File: src/rtl/block_scan_sched_pkg.sv
// Shared encodings for the block scan sequencer: block mode codes and
// FSM state constants.
package block_scan_pkg;

  // Encodings driven on blk_mode; 2'b11 is never produced.
  localparam logic [1:0] MODE_IDLE  = 2'b00;
  localparam logic [1:0] MODE_REF   = 2'b01;
  localparam logic [1:0] MODE_BLOOM = 2'b10;

  // Sequencer states.
  typedef logic [2:0] state_t;
  localparam state_t IDLE  = 3'd0;
  localparam state_t REF   = 3'd1;
  localparam state_t GAP   = 3'd2;
  localparam state_t BLOOM = 3'd3;
  localparam state_t DONE  = 3'd4;

endpackage

File: src/rtl/block_scan_sched_if.sv
// Controller-side handshake and block-side bus of the block scan sequencer.
// master: the sequencer's view; slave: controller plus block view.
interface block_scan_sched_if #(
  parameter int DIST_WIDTH = 14,
  parameter int CNT_WIDTH  = 8
);
  logic                  start;
  logic [DIST_WIDTH-1:0] start_dist;
  logic                  busy;
  logic                  done;
  logic                  ref_found;
  logic [DIST_WIDTH-1:0] ref_dist_o;
  logic [CNT_WIDTH-1:0]  bloom_cnt;
  logic                  err_timeout;
  logic [1:0]            blk_mode;
  logic [DIST_WIDTH-1:0] blk_distance;
  logic                  blk_contains_ref;
  logic                  blk_contains_bloom;
  logic                  blk_ref_end;
  logic                  blk_bloom_end;
  logic [DIST_WIDTH-1:0] blk_ref_dist;

  modport master (
    input  start, start_dist, blk_contains_ref, blk_contains_bloom,
           blk_ref_end, blk_bloom_end, blk_ref_dist,
    output busy, done, ref_found, ref_dist_o, bloom_cnt, err_timeout,
           blk_mode, blk_distance
  );

  modport slave (
    output start, start_dist, blk_contains_ref, blk_contains_bloom,
           blk_ref_end, blk_bloom_end, blk_ref_dist,
    input  busy, done, ref_found, ref_dist_o, bloom_cnt, err_timeout,
           blk_mode, blk_distance
  );
endinterface

File: src/rtl/block_scan_sched_window.sv
// Bloom sweep window: lo/hi bounds around a reference distance, clamped to
// the distance range, plus a flag marking the last sweep point.
module block_scan_window #(
  parameter int DIST_WIDTH = 14,
  parameter int BLOOM_WIN  = 8
) (
  input  logic [DIST_WIDTH-1:0] ref_dist,
  input  logic [DIST_WIDTH-1:0] point,
  output logic [DIST_WIDTH-1:0] lo,
  output logic [DIST_WIDTH-1:0] hi,
  output logic                  is_last
);
  localparam logic [DIST_WIDTH-1:0] WIN_L = BLOOM_WIN[DIST_WIDTH-1:0];
  localparam logic [DIST_WIDTH-1:0] MAX_L = {DIST_WIDTH{1'b1}};

  // Clamp both window edges instead of letting them wrap around.
  always_comb begin
    if (ref_dist >= WIN_L) begin
      lo = ref_dist - WIN_L;
    end else begin
      lo = {DIST_WIDTH{1'b0}};
    end
    if (ref_dist <= (MAX_L - WIN_L)) begin
      hi = ref_dist + WIN_L;
    end else begin
      hi = MAX_L;
    end
    is_last = (point == hi);
  end
endmodule

File: src/rtl/block_scan_sched.sv
// Block scan sequencer: reference search followed by a bloom-marking sweep
// over a clamped window around the found reference distance.
// Optional feature macro: BLOCK_SCAN_SCHED_TIMEOUT_EN (wait-for-end timeout).
module block_scan_sched
  import block_scan_pkg::*;
#(
  parameter int DIST_WIDTH = 14,
  parameter int BLOOM_WIN  = 8,
  parameter int CNT_WIDTH  = 8,
  parameter int TIMEOUT    = 64
) (
  input  logic                clk,
  input  logic                rst,
  block_scan_sched_if.master  bus
);
  localparam logic [CNT_WIDTH-1:0]  CNT_MAX_L = {CNT_WIDTH{1'b1}};
  localparam logic [DIST_WIDTH-1:0] ONE_D_L   = {{(DIST_WIDTH-1){1'b0}}, 1'b1};
  localparam logic [CNT_WIDTH-1:0]  ONE_C_L   = {{(CNT_WIDTH-1){1'b0}}, 1'b1};

  state_t                state_r;
  state_t                next_state_s;
  logic                  busy_r;
  logic                  done_r;
  logic                  ref_found_r;
  logic [DIST_WIDTH-1:0] ref_dist_r;
  logic [CNT_WIDTH-1:0]  bloom_cnt_r;
  logic                  err_timeout_r;
  logic [1:0]            blk_mode_r;
  logic [DIST_WIDTH-1:0] blk_distance_r;
  logic [DIST_WIDTH-1:0] win_ref_s;
  logic [DIST_WIDTH-1:0] lo_s;
  logic [DIST_WIDTH-1:0] hi_s;
  logic                  is_last_s;
  logic                  tmo_hit_s;

`ifdef BLOCK_SCAN_SCHED_TIMEOUT_EN
  localparam int TW = $clog2(TIMEOUT + 1);
  localparam logic [TW-1:0] TMO_LAST_L = TW'(TIMEOUT - 1);
  logic [TW-1:0] tmo_cnt_r;

  // Wait counter: runs while waiting for an *_end, zero in every other state so each entry restarts it.
  always_ff @(posedge clk) begin
    if (rst) begin
      tmo_cnt_r <= {TW{1'b0}};
    end else if ((state_r == REF) || (state_r == BLOOM)) begin
      tmo_cnt_r <= tmo_cnt_r + {{(TW-1){1'b0}}, 1'b1};
    end else begin
      tmo_cnt_r <= {TW{1'b0}};
    end
  end

  assign tmo_hit_s = ((state_r == REF) || (state_r == BLOOM)) && (tmo_cnt_r == TMO_LAST_L);
`else
  assign tmo_hit_s = 1'b0;
`endif

  // Window source: the block's live ref_dist while leaving REF, the captured one during the sweep.
  always_comb begin
    if (state_r == REF) begin
      win_ref_s = bus.blk_ref_dist;
    end else begin
      win_ref_s = ref_dist_r;
    end
  end

  block_scan_window #(
    .DIST_WIDTH (DIST_WIDTH),
    .BLOOM_WIN  (BLOOM_WIN)
  ) u_window (
    .ref_dist (win_ref_s),
    .point    (blk_distance_r),
    .lo       (lo_s),
    .hi       (hi_s),
    .is_last  (is_last_s)
  );

  // Next-state logic; an *_end takes priority over a coincident timeout.
  always_comb begin
    next_state_s = state_r;
    case (state_r)
      IDLE: begin
        if (bus.start) next_state_s = REF;
        else           next_state_s = IDLE;
      end
      REF: begin
        if (bus.blk_ref_end) begin
          if (bus.blk_contains_ref) next_state_s = GAP;
          else                      next_state_s = DONE;
        end else if (tmo_hit_s) begin
          next_state_s = DONE;
        end else begin
          next_state_s = REF;
        end
      end
      GAP: next_state_s = BLOOM;
      BLOOM: begin
        if (bus.blk_bloom_end) begin
          if (is_last_s) next_state_s = DONE;
          else           next_state_s = GAP;
        end else if (tmo_hit_s) begin
          next_state_s = DONE;
        end else begin
          next_state_s = BLOOM;
        end
      end
      DONE:    next_state_s = IDLE;
      default: next_state_s = IDLE;
    endcase
  end

  // State, registered outputs and scan results; outputs are derived from the next state so they align with it.
  always_ff @(posedge clk) begin
    if (rst) begin
      state_r        <= IDLE;
      busy_r         <= 1'b0;
      done_r         <= 1'b0;
      ref_found_r    <= 1'b0;
      ref_dist_r     <= {DIST_WIDTH{1'b0}};
      bloom_cnt_r    <= {CNT_WIDTH{1'b0}};
      err_timeout_r  <= 1'b0;
      blk_mode_r     <= MODE_IDLE;
      blk_distance_r <= {DIST_WIDTH{1'b0}};
    end else begin
      state_r <= next_state_s;
      busy_r  <= (next_state_s != IDLE);
      done_r  <= (next_state_s == DONE);
      case (next_state_s)
        REF:     blk_mode_r <= MODE_REF;
        BLOOM:   blk_mode_r <= MODE_BLOOM;
        default: blk_mode_r <= MODE_IDLE;
      endcase
      case (state_r)
        IDLE: begin
          if (bus.start) begin
            ref_found_r    <= 1'b0;
            ref_dist_r     <= {DIST_WIDTH{1'b0}};
            bloom_cnt_r    <= {CNT_WIDTH{1'b0}};
            err_timeout_r  <= 1'b0;
            blk_distance_r <= bus.start_dist;
          end
        end
        REF: begin
          if (bus.blk_ref_end) begin
            if (bus.blk_contains_ref) begin
              ref_found_r    <= 1'b1;
              ref_dist_r     <= bus.blk_ref_dist;
              blk_distance_r <= lo_s;
            end
          end else if (tmo_hit_s) begin
            err_timeout_r <= 1'b1;
          end
        end
        BLOOM: begin
          if (bus.blk_bloom_end) begin
            if (bus.blk_contains_bloom && (bloom_cnt_r != CNT_MAX_L)) begin
              bloom_cnt_r <= bloom_cnt_r + ONE_C_L;
            end
            if (!is_last_s) begin
              blk_distance_r <= blk_distance_r + ONE_D_L;
            end
          end else if (tmo_hit_s) begin
            err_timeout_r <= 1'b1;
          end
        end
        default: begin
        end
      endcase
    end
  end

  assign bus.busy         = busy_r;
  assign bus.done         = done_r;
  assign bus.ref_found    = ref_found_r;
  assign bus.ref_dist_o   = ref_dist_r;
  assign bus.bloom_cnt    = bloom_cnt_r;
`ifdef BLOCK_SCAN_SCHED_TIMEOUT_EN
  assign bus.err_timeout  = err_timeout_r;
`else
  assign bus.err_timeout  = 1'b0;
`endif
  assign bus.blk_mode     = blk_mode_r;
  assign bus.blk_distance = blk_distance_r;
endmodule
File: src/flat_wrapper.sv
// flat-port wrapper written by rule: the top's interface ports become plain ports
module block_scan_sched_flat import block_scan_pkg::*;
#(
  parameter int DIST_WIDTH = 14,
  parameter int BLOOM_WIN  = 8,
  parameter int CNT_WIDTH  = 8,
  parameter int TIMEOUT    = 64
)
  (clk, rst, bus_start, bus_start_dist, bus_blk_contains_ref, bus_blk_contains_bloom, bus_blk_ref_end, bus_blk_bloom_end, bus_blk_ref_dist, bus_busy, bus_done, bus_ref_found, bus_ref_dist_o, bus_bloom_cnt, bus_err_timeout, bus_blk_mode, bus_blk_distance);
  block_scan_sched_if #(.DIST_WIDTH(DIST_WIDTH), .CNT_WIDTH(CNT_WIDTH)) bus_i ();
  input  logic clk;
  input  logic rst;
  input wire logic [$bits(bus_i.start)-1:0] bus_start;
  input wire logic [$bits(bus_i.start_dist)-1:0] bus_start_dist;
  input wire logic [$bits(bus_i.blk_contains_ref)-1:0] bus_blk_contains_ref;
  input wire logic [$bits(bus_i.blk_contains_bloom)-1:0] bus_blk_contains_bloom;
  input wire logic [$bits(bus_i.blk_ref_end)-1:0] bus_blk_ref_end;
  input wire logic [$bits(bus_i.blk_bloom_end)-1:0] bus_blk_bloom_end;
  input wire logic [$bits(bus_i.blk_ref_dist)-1:0] bus_blk_ref_dist;
  output wire logic [$bits(bus_i.busy)-1:0] bus_busy;
  output wire logic [$bits(bus_i.done)-1:0] bus_done;
  output wire logic [$bits(bus_i.ref_found)-1:0] bus_ref_found;
  output wire logic [$bits(bus_i.ref_dist_o)-1:0] bus_ref_dist_o;
  output wire logic [$bits(bus_i.bloom_cnt)-1:0] bus_bloom_cnt;
  output wire logic [$bits(bus_i.err_timeout)-1:0] bus_err_timeout;
  output wire logic [$bits(bus_i.blk_mode)-1:0] bus_blk_mode;
  output wire logic [$bits(bus_i.blk_distance)-1:0] bus_blk_distance;
  assign bus_i.start = bus_start;
  assign bus_i.start_dist = bus_start_dist;
  assign bus_i.blk_contains_ref = bus_blk_contains_ref;
  assign bus_i.blk_contains_bloom = bus_blk_contains_bloom;
  assign bus_i.blk_ref_end = bus_blk_ref_end;
  assign bus_i.blk_bloom_end = bus_blk_bloom_end;
  assign bus_i.blk_ref_dist = bus_blk_ref_dist;
  assign bus_busy = bus_i.busy;
  assign bus_done = bus_i.done;
  assign bus_ref_found = bus_i.ref_found;
  assign bus_ref_dist_o = bus_i.ref_dist_o;
  assign bus_bloom_cnt = bus_i.bloom_cnt;
  assign bus_err_timeout = bus_i.err_timeout;
  assign bus_blk_mode = bus_i.blk_mode;
  assign bus_blk_distance = bus_i.blk_distance;
  block_scan_sched #(.DIST_WIDTH(DIST_WIDTH), .BLOOM_WIN(BLOOM_WIN), .CNT_WIDTH(CNT_WIDTH), .TIMEOUT(TIMEOUT)) u_core (.clk(clk), .rst(rst), .bus(bus_i));
endmodule
File: config.mk
export PLATFORM = asap7
export DESIGN_NAME = block_scan_sched_flat
export DESIGN_NICKNAME = d
export VERILOG_FILES = /design/src/rtl/block_scan_sched_pkg.sv /design/src/rtl/block_scan_sched_if.sv /design/src/rtl/block_scan_sched_window.sv /design/src/rtl/block_scan_sched.sv /design/src/flat_wrapper.sv
export SDC_FILE = /design/constraint.sdc
export NUM_CORES = 1
export LEC_CHECK = 0
export BUFFER_PORTS_ARGS = -buffer_cell BUFx2_ASAP7_75t_R
export CORE_MARGIN = 1
export CORE_UTILIZATION = 35
export CORNER = WC
export CTS_BUF_LIST = BUFx4_ASAP7_75t_R
export DETAILED_ROUTE_END_ITERATION = 12
export PLACE_DENSITY = 0.53
export SETUP_SLACK_MARGIN = 40.0
export SLEW_MARGIN = 10
export SYNTH_ARGS = -nofsm -noshare
export SYNTH_HDL_FRONTEND = slang
export SYNTH_SLANG_ARGS = --single-unit
File: constraint.sdc
# times in ps, capacitances in fF
create_clock -name clk -period 880 [get_ports clk]
set_clock_uncertainty 20 [all_clocks]
set_input_delay 132 -clock clk [delete_from_list [all_inputs] [get_ports clk]]
set_output_delay 132 -clock clk [all_outputs]
set_load 2 [all_outputs]
==> results.yml, run 1 <==
run_status:
  status: "complete, no violations"
critical_path:
  crit_required_ps: 943
  crit_fanout: 22
  rrSetupSlack_ps: 68
  end_kind: "register"
  arrival_ps: 875
  reg2reg_to: "u_core.bus.blk_distance[8]"
  r2r-start: "u_core.state_r[2]"
  start_kind: "register"
  worstSetupPathType: "register to register"
  r2r_cells: 13
cells_and_area:
  drive_above_1_share_pct: 42.2
  syn2layout_area_growth_pct: 11.1
  diodes: 0
  stdcell_area_um2: 59.4
  fill_cells: 797
  nets: 536
logic_synthesis:
  async_flop_share_pct: 0
  synthAdderAreaFrac_pct: 0
  ys_ff_latch: 43
  synth_ff_type: "DFFHQNx1"
  syn_inst: 456
  synth_top_cells_by_count: "51 x INVx1, 43 x DFFHQNx1, 34 x BUFx2"
  synth_xor_area_share_pct: 6.93
  synth.avg_cell_area_um2: 0.117
  ys_warn_count: 1
  synthTopCellsByArea: "DFFHQNx1 23%, XNOR2x2 6.3%, OA211x2 5.7%"
  synth_comb_area_leader: "compound AO/OA/AOI/OAI gates"
  synth_simple_gate_area_share_pct: 25.3
  ys_seq_area_share_pct: 23.5
  synth_most_common_cell: "INVx1"
  synthDominantCellAreaShare_pct: 23.5
  yosysTopAreaCell: "DFFHQNx1"
  syn-cell-area_um2: 53.5
  synth_compound_area_share_pct: 32.1
  yosysUniqueCellTypes: 46
  synth_nets: 491
floorplanning:
  fp-row-count: 45
  fp.dieH_um: 14.4
  start_util_pct: 35.7
  core_um2: 150
  die_area_um2: 206
  io_pins: 77
  fp.dieW_um: 14.4
timing:
  slew_headroom_pct: 24.5
  finalSetupViolCount: 0
  finalHoldViolations: 0
  finalCritPeriodShare_pct: 92.2
  setup_tns_ps: 0
  worst_slew_pin_slew_ps: 242
  drv_slew: 0
  hold_ws_ps: 65.3
  fin_ws_ps: 68.2
  rsz0062_at_grt: "no"
  period_minus_slack_ps: 812
  fmaxAchievable_mhz: 1230
pwr:
  power.density_nw_per_um2: 2660
  vdd_drop_max_v: 0.000651
  finalPower_uw: 158
  power.leakage_uw: 0.699
detailed_routing:
  vias: 4379
  wirelength_m2_um: 585
  wl_m3_um: 611
  routedWlPerCell_um: 2.30
  drc: 0
  vias_per_cell: 7.40
  m4RoutedLength_um: 111
  drtPass1Iterations: 4
  drt_iter0_drc: 143
  ant_nets: 0
  drt_wl_total_mm: 1.36
global_route:
  grt.busiest_layer: "M2"
  m4_usage_pct: 2.49
  track_usage_pct: 7.98
  first_global_vias: 3917
  grt_max_degree: 23
  grtUsagem2_pct: 19.5
  grt_first_pass_wirelength_mm: 2.09
  grt_overflow_total: 0
  gr-usage-m3_pct: 14.4
clock_tree:
  cts.sinks: 43
  clk_pin_slew_ps: 42
  cts_hold_buffers: 0
  htree_levels: 2
  cts_tree: "done"
  clk_latency_ps: 86
  clockBufferDepth: 2
  cts-root-buf: "BUFx4"
  numCtsBuffers: 5
min_path:
  min_from: "bus_blk_contains_ref"
  holdPathEnd: "u_core.state_r[2]"
  hold_depth: 3
  hold_class: "input pin to register"
placed_design:
  routabilityCongestion: 0.585
  place_ws_ps: 33.6
  port_buffers: 75
  dp_hpwl_mm: 1.08
  dpl_cell_area_um2: 58.4
job:
  max_cap_viol_count: 0
==> sequential cells by signal, summed over array words and instances (netlist names) <==
signal and cells:
u_core.bus.blk_distance 14, u_core.bus.bloom_cnt 8, u_core.bus.blk_mode 2, u_core.state_r 3, u_core.bus.ref_dist_o 14, u_core.bus.busy 1, u_core.bus.ref_found 1
==> how the worst max path moves through the flow <==
stage / cells after the start / to / slack (ps) / startpoint
after floorplan: 13 / u_core.bus.blk_distance[11] / 88 / bus_blk_ref_dist[3]
after global placement: 12 / u_core.bus.blk_distance[13] / 43 / bus_blk_ref_dist[3]
after global routing: 13 / u_core.bus.blk_distance[4] / 47 / u_core.state_r[0]
after detailed placement: 12 / u_core.bus.blk_distance[13] / 34 / bus_blk_ref_dist[3]
after CTS: 12 / u_core.bus.blk_distance[13] / 54 / u_core.state_r[0]
final: 13 / u_core.bus.blk_distance[8] / 68 / u_core.state_r[2]
==> cell type report <==
cell class                      count  area (um2)  area share, %
Multi-Input combinational cell    307        34.4           58.0
Sequential cell                    43        12.5           21.1
Timing Repair Buffer               88        6.47           10.9
Tap cell                           90        2.62           4.42
Inverter                           55        2.51           4.22
Clock buffer                        5       0.510          0.859
Clock inverter                      3       0.248          0.417
Tie cell                            1      0.0437         0.0737
==> worst max-delay path, stage by stage, from the launching register on <==
cell      delay (ps)
DFFHQNx1         104
BUFx4f            65
AND3x1            80
BUFx2             64
AND2x2            46
AO21x1            37
NOR2x1            20
OA211x2           57
OR3x1             47
AND5x2            53
AO21x2            54
BUFx2             50
AO221x1           50
OA211x2           54
==> timing repair <==
action,in CTS,in global routing
endpoints found under the setup margin,0,9
endpoints found under the hold margin,0,0
setup buffers,0,1
resized for setup,0,6
==> per-stage QoR <==
| stage | util [%] | instances |
|---|---|---|
| floorplan | - | 456 |
| global placement | 39.0 | 583 |
| detailed placement | 39.0 | 583 |
| CTS | 39.6 | 591 |
| global route | 39.7 | 592 |
| finish | 39.7 | 592 |
==> kinds of logic (layout without fill, tap and decap cells) <==
group	after synthesis	count (layout)
buffers and inverters	105	151
AO/OA/AOI/OAI	142	142
XOR/XNOR	23	23
AND/OR/NAND/NOR	142	142
other	1	1
flip-flops	43	43
==> cells in the final DEF, fill, tap and decap left out, drive strengths merged, types with 2 or more instances in the layout <==
master   n
INV     58
NAND2   28
AND2    18
XNOR2   22
DFFHQN  43
OR2     15
AO32    11
AOI21   19
NOR2    11
AND3    18
BUF     93
AO21    32
AOI221   2
OR4      8
AO31     4
AOI211   4
OAI21    9
AND5     7
AO222    3
OA211   26
AO221   12
AO22     2
AND4    15
OR3     20
OA21    12
==> where the power goes <==
| group | switching (uW) | total, uW | leakage, uW | internal (uW) |
|---|---|---|---|---|
| registers | 4.77 | 57.1 | 0.117 | 52.3 |
| logic | 36.5 | 75.2 | 0.570 | 38.1 |
| clock network | 16.4 | 25.8 | 0.0121 | 9.36 |
| total | 57.7 | 158 | 0.699 | 99.7 |
==> routing by layer <==
| metal | share of wire (%) | up-vias |
|---|---|---|
| M6 | 0 | 0 |
| M3 | 45 | 263 |
| M1 | - | 1704 |
| M2 | 43 | 2360 |
| M4 | 8.2 | 52 |
| M5 | 3.7 | 0 |
| M7 | 0 | - |
Power figures use the tool's default switching activity.
==> run 2: changes to the inputs <==
ABC_AREA = 1   (was unset)
==> run 2 against run 1 <==
Effect of this change: via count shrank 9.6%; critical endpoint is now u_core.bus.blk_distance[7]; total power grew 120%; clock power grew 2%; highest routed layer unchanged; largest cell class unchanged; worst setup slack gained 14 ps.
==> results.yml, run 2 <==
clock_tree:
  clockBufferDepth: 2
  clk_latency_ps: 87
  cts_hold_buffers: 0
  clk_pin_slew_ps: 43
  cts-root-buf: "BUFx4"
  cts.sinks: 43
  numCtsBuffers: 5
  cts_tree: "done"
  htree_levels: 2
logic_synthesis:
  synth_compound_area_share_pct: 29.3
  synthTopCellsByArea: "DFFHQNx1 24%, OAI21x1 12%, NOR2x1 7.1%"
  synth.avg_cell_area_um2: 0.112
  synth_nets: 510
  synthDominantCellAreaShare_pct: 23.7
  yosysUniqueCellTypes: 31
  synth_simple_gate_area_share_pct: 28.3
  synth_comb_area_leader: "compound AO/OA/AOI/OAI gates"
  synth_top_cells_by_count: "85 x INVx1, 53 x OAI21x1, 43 x DFFHQNx1, 43 x NOR2x1, 31 x AO21x1"
  async_flop_share_pct: 0
  synth_xor_area_share_pct: 6.66
  yosysTopAreaCell: "DFFHQNx1"
  ys_seq_area_share_pct: 23.7
  synthAdderAreaFrac_pct: 0
  syn-cell-area_um2: 53.0
  syn_inst: 475
  ys_ff_latch: 43
  synth_most_common_cell: "INVx1"
  ys_warn_count: 1
  synth_ff_type: "DFFHQNx1"
detailed_routing:
  drc: 0
  m4RoutedLength_um: 71
  vias: 3958
  routedWlPerCell_um: 1.89
  drt_iter0_drc: 66
  drt_wl_total_mm: 1.19
  vias_per_cell: 6.27
  ant_nets: 0
  wl_m3_um: 557
  wirelength_m2_um: 515
  drtPass1Iterations: 3
cells_and_area:
  diodes: 0
  drive_above_1_share_pct: 39.2
  final_cell_mix: "84 x INVx1, 84 x BUFx2, 53 x OAI21x1, 43 x NOR2x1, 43 x DFFHQNx1"
  nets: 575
  syn2layout_area_growth_pct: 14.2
critical_path:
  crit_required_ps: 926
  rrSetupSlack_ps: 82
  worstSetupPathType: "register to register"
  r2r-start: "u_core.state_r[1]"
  r2r_cells: 16
  crit_fanout: 19
  start_kind: "register"
  cp-startpoint: "u_core.state_r[1]"
  arrival_ps: 844
  end_kind: "register"
floorplanning:
  fp.dieW_um: 14.3
  start_util_pct: 35.6
  core_um2: 149
  fp-row-count: 45
  fp.dieH_um: 14.3
  io_pins: 77
  die_area_um2: 205
placed_design:
  dp_hpwl_um: 968
  port_buffers: 75
  place_ws_ps: 44.4
  routabilityCongestion: 0.581
timing:
  finalSetupViolCount: 0
  period_minus_slack_ps: 798
  slew_headroom_pct: 44.4
  setup_tns_ps: 0
  drv_slew: 0
  finalCritPeriodShare_pct: 90.7
  finalHoldViolations: 0
  fin_ws_ps: 81.7
  fmaxAchievable_mhz: 1250
  rsz0062_at_grt: "no"
  worst_slew_pin_slew_ps: 178
min_path:
  min_from: "rst"
  hold_depth: 2
  hold_class: "input pin to register"
global_route:
  grtUsagem2_pct: 16.5
  grt_overflow_total: 0
  grt_first_pass_wirelength_mm: 1.89
  m4_usage_pct: 2.41
  grt_max_degree: 24
  gr-usage-m3_pct: 13.8
  grt.busiest_layer: "M2"
  track_usage_pct: 7.22
  first_global_vias: 3875
pwr:
  power.density_nw_per_um2: 5850
  vdd_drop_max_v: 0.00120
  comb_power_share_pct: 70.0
  power.leakage_uw: 0.693
  switching_share_pct: 45.3
  p_int_uw: 193
  p_clk_share_pct: 7.4
  p_seq_share_pct: 22.5
  p_switching_uw: 160
run_status:
  status: "complete, no violations"
job:
  max_cap_viol_count: 0
## run 2: changes by cell type after synthesis, moves of 14 or more
cell and delta:
OAI21x1 +44, AND4x1 -14, XNOR2x2 -21, INVx1 +34, NOR2x1 +32, XOR2x2 +21
## run 2: worst max-delay path, cell delays in order (launching register included)
cell and delay (ps):
DFFHQNx1 109, AND2x4 50, NAND2x2 23, BUFx6f 37, OAI21x1 28, INVx1 49, NOR3x2 57, NAND2x2 59
OAI21x1 30, XOR2x2 55, NOR2x1 17, NAND3x1 39, OAI21x1 22, AOI21x1 52, BUFx4f 66, OAI21x1 31
NOR2x2 20
## run 2: logic make-up (layout without fill, tap and decap cells)
family | count (synthesis) | count (layout)
compound gates | 141 | 141
buf+inv | 118 | 184
simple gates | 150 | 150
other cells | 1 | 1
xor+xnor | 22 | 22
flops | 43 | 43
## run 2: per-layer routing
metal	vias up	part of all wire, %
M7	-	0
M6	0	0
M5	0	3.9
M4	49	6.0
M3	175	47
M2	2098	43
M1	1636	-
## run 2: area by class of cell
cell class / instances / area (um2)
timing repair buffer: 88 / 6.56
tie: 1 / 0.0437
sequential: 43 / 12.5
tap: 90 / 2.62
clock inverter: 3 / 0.248
inverter: 88 / 3.92
fill: 837 / 88.4
clock buffer: 5 / 0.510
multi-input combinational: 313 / 34.0
## run 2: metrics by stage
step	util [%]	power [uW]	std cells	hold WS (ps)	area, um2
final	40.6	354	631	38.8	60.5
after global routing	40.6	370	631	33.2	60.5
after CTS	40.2	353	623	36.7	59.8
after detailed placement	39.6	327	615	86.8	59.0
after global placement	39.6	326	615	87.1	59.0
after floorplan	-	298	475	93.8	53.0
## run 2: path summary, 6_finish.rpt
path                                      to
hold reg to reg     u_core.bus.ref_dist_o[0]
setup / recovery  u_core.bus.blk_distance[7]
setup reg to reg  u_core.bus.blk_distance[7]
hold / removal        u_core.bus.blk_mode[1]
## run 2: timing repair
item | in CTS | in global routing
resized for setup | 1 | 1
setup buffers | 0 | 8
endpoints found under the hold margin | 0 | 0
setup endpoints to repair | 1 | 11
pin swaps | 0 | 1
## run 2: power groups by stage
stage               Clock, uW  Sequential [uW]  Combinational, uW
floorplan                   0             80.8                217
global placement            0             82.1                244
detailed placement          0             82.0                245
CTS                      27.1             79.9                246
global route             28.4             80.6                261
finish                   26.4             79.8                248
==> run 3: changes to the inputs <==
--- a/config.mk
+++ b/config.mk
@@ -13,5 +13,4 @@
 export CTS_BUF_LIST = BUFx4_ASAP7_75t_R
 export DETAILED_ROUTE_END_ITERATION = 12
-export PLACE_DENSITY = 0.53
 export SETUP_SLACK_MARGIN = 40.0
 export SLEW_MARGIN = 10
==> constraint.sdc (replaced) <==
# times in ps, capacitances in fF
create_clock -name clk -period 880 [get_ports clk]
set_clock_uncertainty 20 [all_clocks]
set_input_delay 88 -clock clk [delete_from_list [all_inputs] [get_ports clk]]
set_output_delay 88 -clock clk [all_outputs]
set_load 2 [all_outputs]
==> run 3 against run 2 <==
Effect of this change: clock-buffer cell count did not move; sequential share of layout area rose by 0.12 points; largest power group unchanged; global-route usage fell by 0.23 points; first-iteration DRC count fell by 26%; hold slack got worse by 17 ps; critical endpoint is now u_core.bus.blk_distance[5]; flip-flop and latch count did not move; register-to-register slack barely moved; largest cell class unchanged; sequential power barely moved; die area did not move; final area fell by 0.58%.
==> results.yml, run 3 (synthesized netlist as in run 2, its figures left out) <==
run_status:
  status: "complete, no violations"
critical_path:
  r2r_cells: 15
  crit_chain: "AND2x4, NAND2x2, OAI21x1, INVx1, NOR3x2, NAND2x2, OAI21x1, XOR2x2, NOR2x1, NAND3x1, OAI21x1, AOI21x1, BUFx4f, OAI21x1, NOR2x2"
  max_stage_delay_ps: 106
  r2r-start: "u_core.state_r[2]"
  crit_required_ps: 923
  end_kind: "register"
  crit_fanout: 19
  arrival_ps: 843
  rrSetupSlack_ps: 80
  worst_path_max_delay_cell: "DFFHQNx1"
  path_common_cell: "OAI21x1"
  reg2reg_to: "u_core.bus.blk_distance[5]"
  worstSetupPathType: "register to register"
  start_kind: "register"
placed_design:
  placed_cells: 614
  dp_hpwl_um: 931
  place_ws_ps: 44.3
  port_buffers: 75
  routabilityCongestion: 0.581
pwr:
  finalPower_uw: 351
  power.density_nw_per_um2: 5830
  vdd_drop_max_v: 0.00144
  power.leakage_uw: 0.687
global_route:
  grt_first_pass_wirelength_mm: 1.85
  grt_max_degree: 25
  track_usage_pct: 6.99
  grt_overflow_total: 0
  first_global_vias: 3828
timing:
  setup_tns_ps: 0
  rsz0062_at_grt: "no"
  period_minus_slack_ps: 800
  drv_slew: 0
  slew_headroom_pct: 42.2
  finalSetupViolCount: 0
  finalCritPeriodShare_pct: 90.9
  fmaxAchievable_mhz: 1250
  finalHoldViolations: 0
  worst_slew_pin_slew_ps: 185
  fin_ws_ps: 80.4
detailed_routing:
  vias: 3975
  vias_per_cell: 6.33
  top_layer: "M5"
  drt_iter0_drc: 49
  drt_wl_total_mm: 1.16
  wirelength_m2_um: 494
  routedWlPerCell_um: 1.84
  m4RoutedLength_um: 68
  ant_nets: 0
  drc: 0
  drtPass1Iterations: 3
  wl_m3_um: 546
job:
  max_cap_viol_count: 0
min_path:
  hold_depth: 2
  min_from: "bus_blk_bloom_end"
  holdPathEnd: "u_core.bus.blk_mode[1]"
  hold_class: "input pin to register"
floorplanning:
  core_um2: 149
  start_util_pct: 35.6
  io_pins: 77
  fp.dieW_um: 14.3
  fp-row-count: 45
  die_area_um2: 205
  fp.dieH_um: 14.3
clock_tree:
  clk_pin_slew_ps: 40
  clockBufferDepth: 2
  cts_tree: "done"
  clk_latency_ps: 84
  numCtsBuffers: 5
  cts.sinks: 43
  htree_levels: 2
  cts-root-buf: "BUFx4"
cells_and_area:
  final_util_pct: 40.4
  syn2layout_area_growth_pct: 13.5
  fill_cells: 781
  stdcell_count: 628
  final_common_cell: "INVx1"
  diodes: 0
  final_cell_mix: "84 x INVx1, 82 x BUFx2, 53 x OAI21x1, 43 x NOR2x1, 43 x DFFHQNx1"
  drive_above_1_share_pct: 38.8
  nets: 572
## run 3: final cells by class
cell class                 count  area (um2)  share of cell area [%]
timing repair buffer          85        6.27                    10.4
clock inverter                 3       0.190                   0.315
inverter                      88        3.92                    6.52
clock buffer                   5       0.510                   0.848
multi-input combinational    313        34.0                    56.6
tie                            1      0.0437                  0.0727
tap                           90        2.62                    4.36
sequential                    43        12.5                    20.8
## run 3: through the flow
| step | hold WS, ps | area [um2] |
|---|---|---|
| finish | 21.8 | 60.1 |
| global route | 20.6 | 60.1 |
| CTS | 1.91 | 60.0 |
| detailed placement | 87.5 | 58.9 |
| global placement | 85.8 | 58.9 |
| floorplan | 63.5 | 53.0 |
## run 3: metal layers
layer / global-route usage [%] / vias to the layer above
M1: - / 1630
M2: 16.1 / 2109
M3: 13.8 / 186
M4: 1.66 / 50
M5: 2.27 / 0
M6: 0 / 0
M7: 0 / -
## run 3: timing repair
action,CTS,global route
setup buffers,5,0
hold endpoints to repair,0,1
pin swaps,3,0
hold buffers,0,1
endpoints found under the setup margin,6,11
resized for setup,0,2
## run 3: critical path, delay by kind of cell, from the launching register on
| family | cells | cell delay, ps |
|---|---|---|
| buffers and inverters | 2 | 117 |
| xor gates and xnor gates | 1 | 55 |
| and+or+nand+nor | 7 | 290 |
| AOI/OAI and AO/OA | 5 | 177 |
| DFF | 1 | 106 |
## run 3: worst max path at each step
stage	from	end	slack [ps]	cells past startpoint
2_1_floorplan	u_core.state_r[2]	u_core.bus.blk_distance[4]	160	18
3_3_place_gp	u_core.state_r[2]	u_core.bus.blk_distance[9]	56	15
3_5_place_dp	u_core.state_r[2]	u_core.bus.blk_distance[3]	44	15
4_1_cts	u_core.state_r[0]	u_core.bus.blk_distance[8]	65	15
5_1_grt	u_core.state_r[2]	u_core.bus.blk_distance[4]	47	16
6_report	u_core.state_r[2]	u_core.bus.blk_distance[5]	80	15
## run 3: power by group
group	internal [uW]	switching, uW
registers	72.1	7.69
clock network	8.93	16.2
logic	110	135
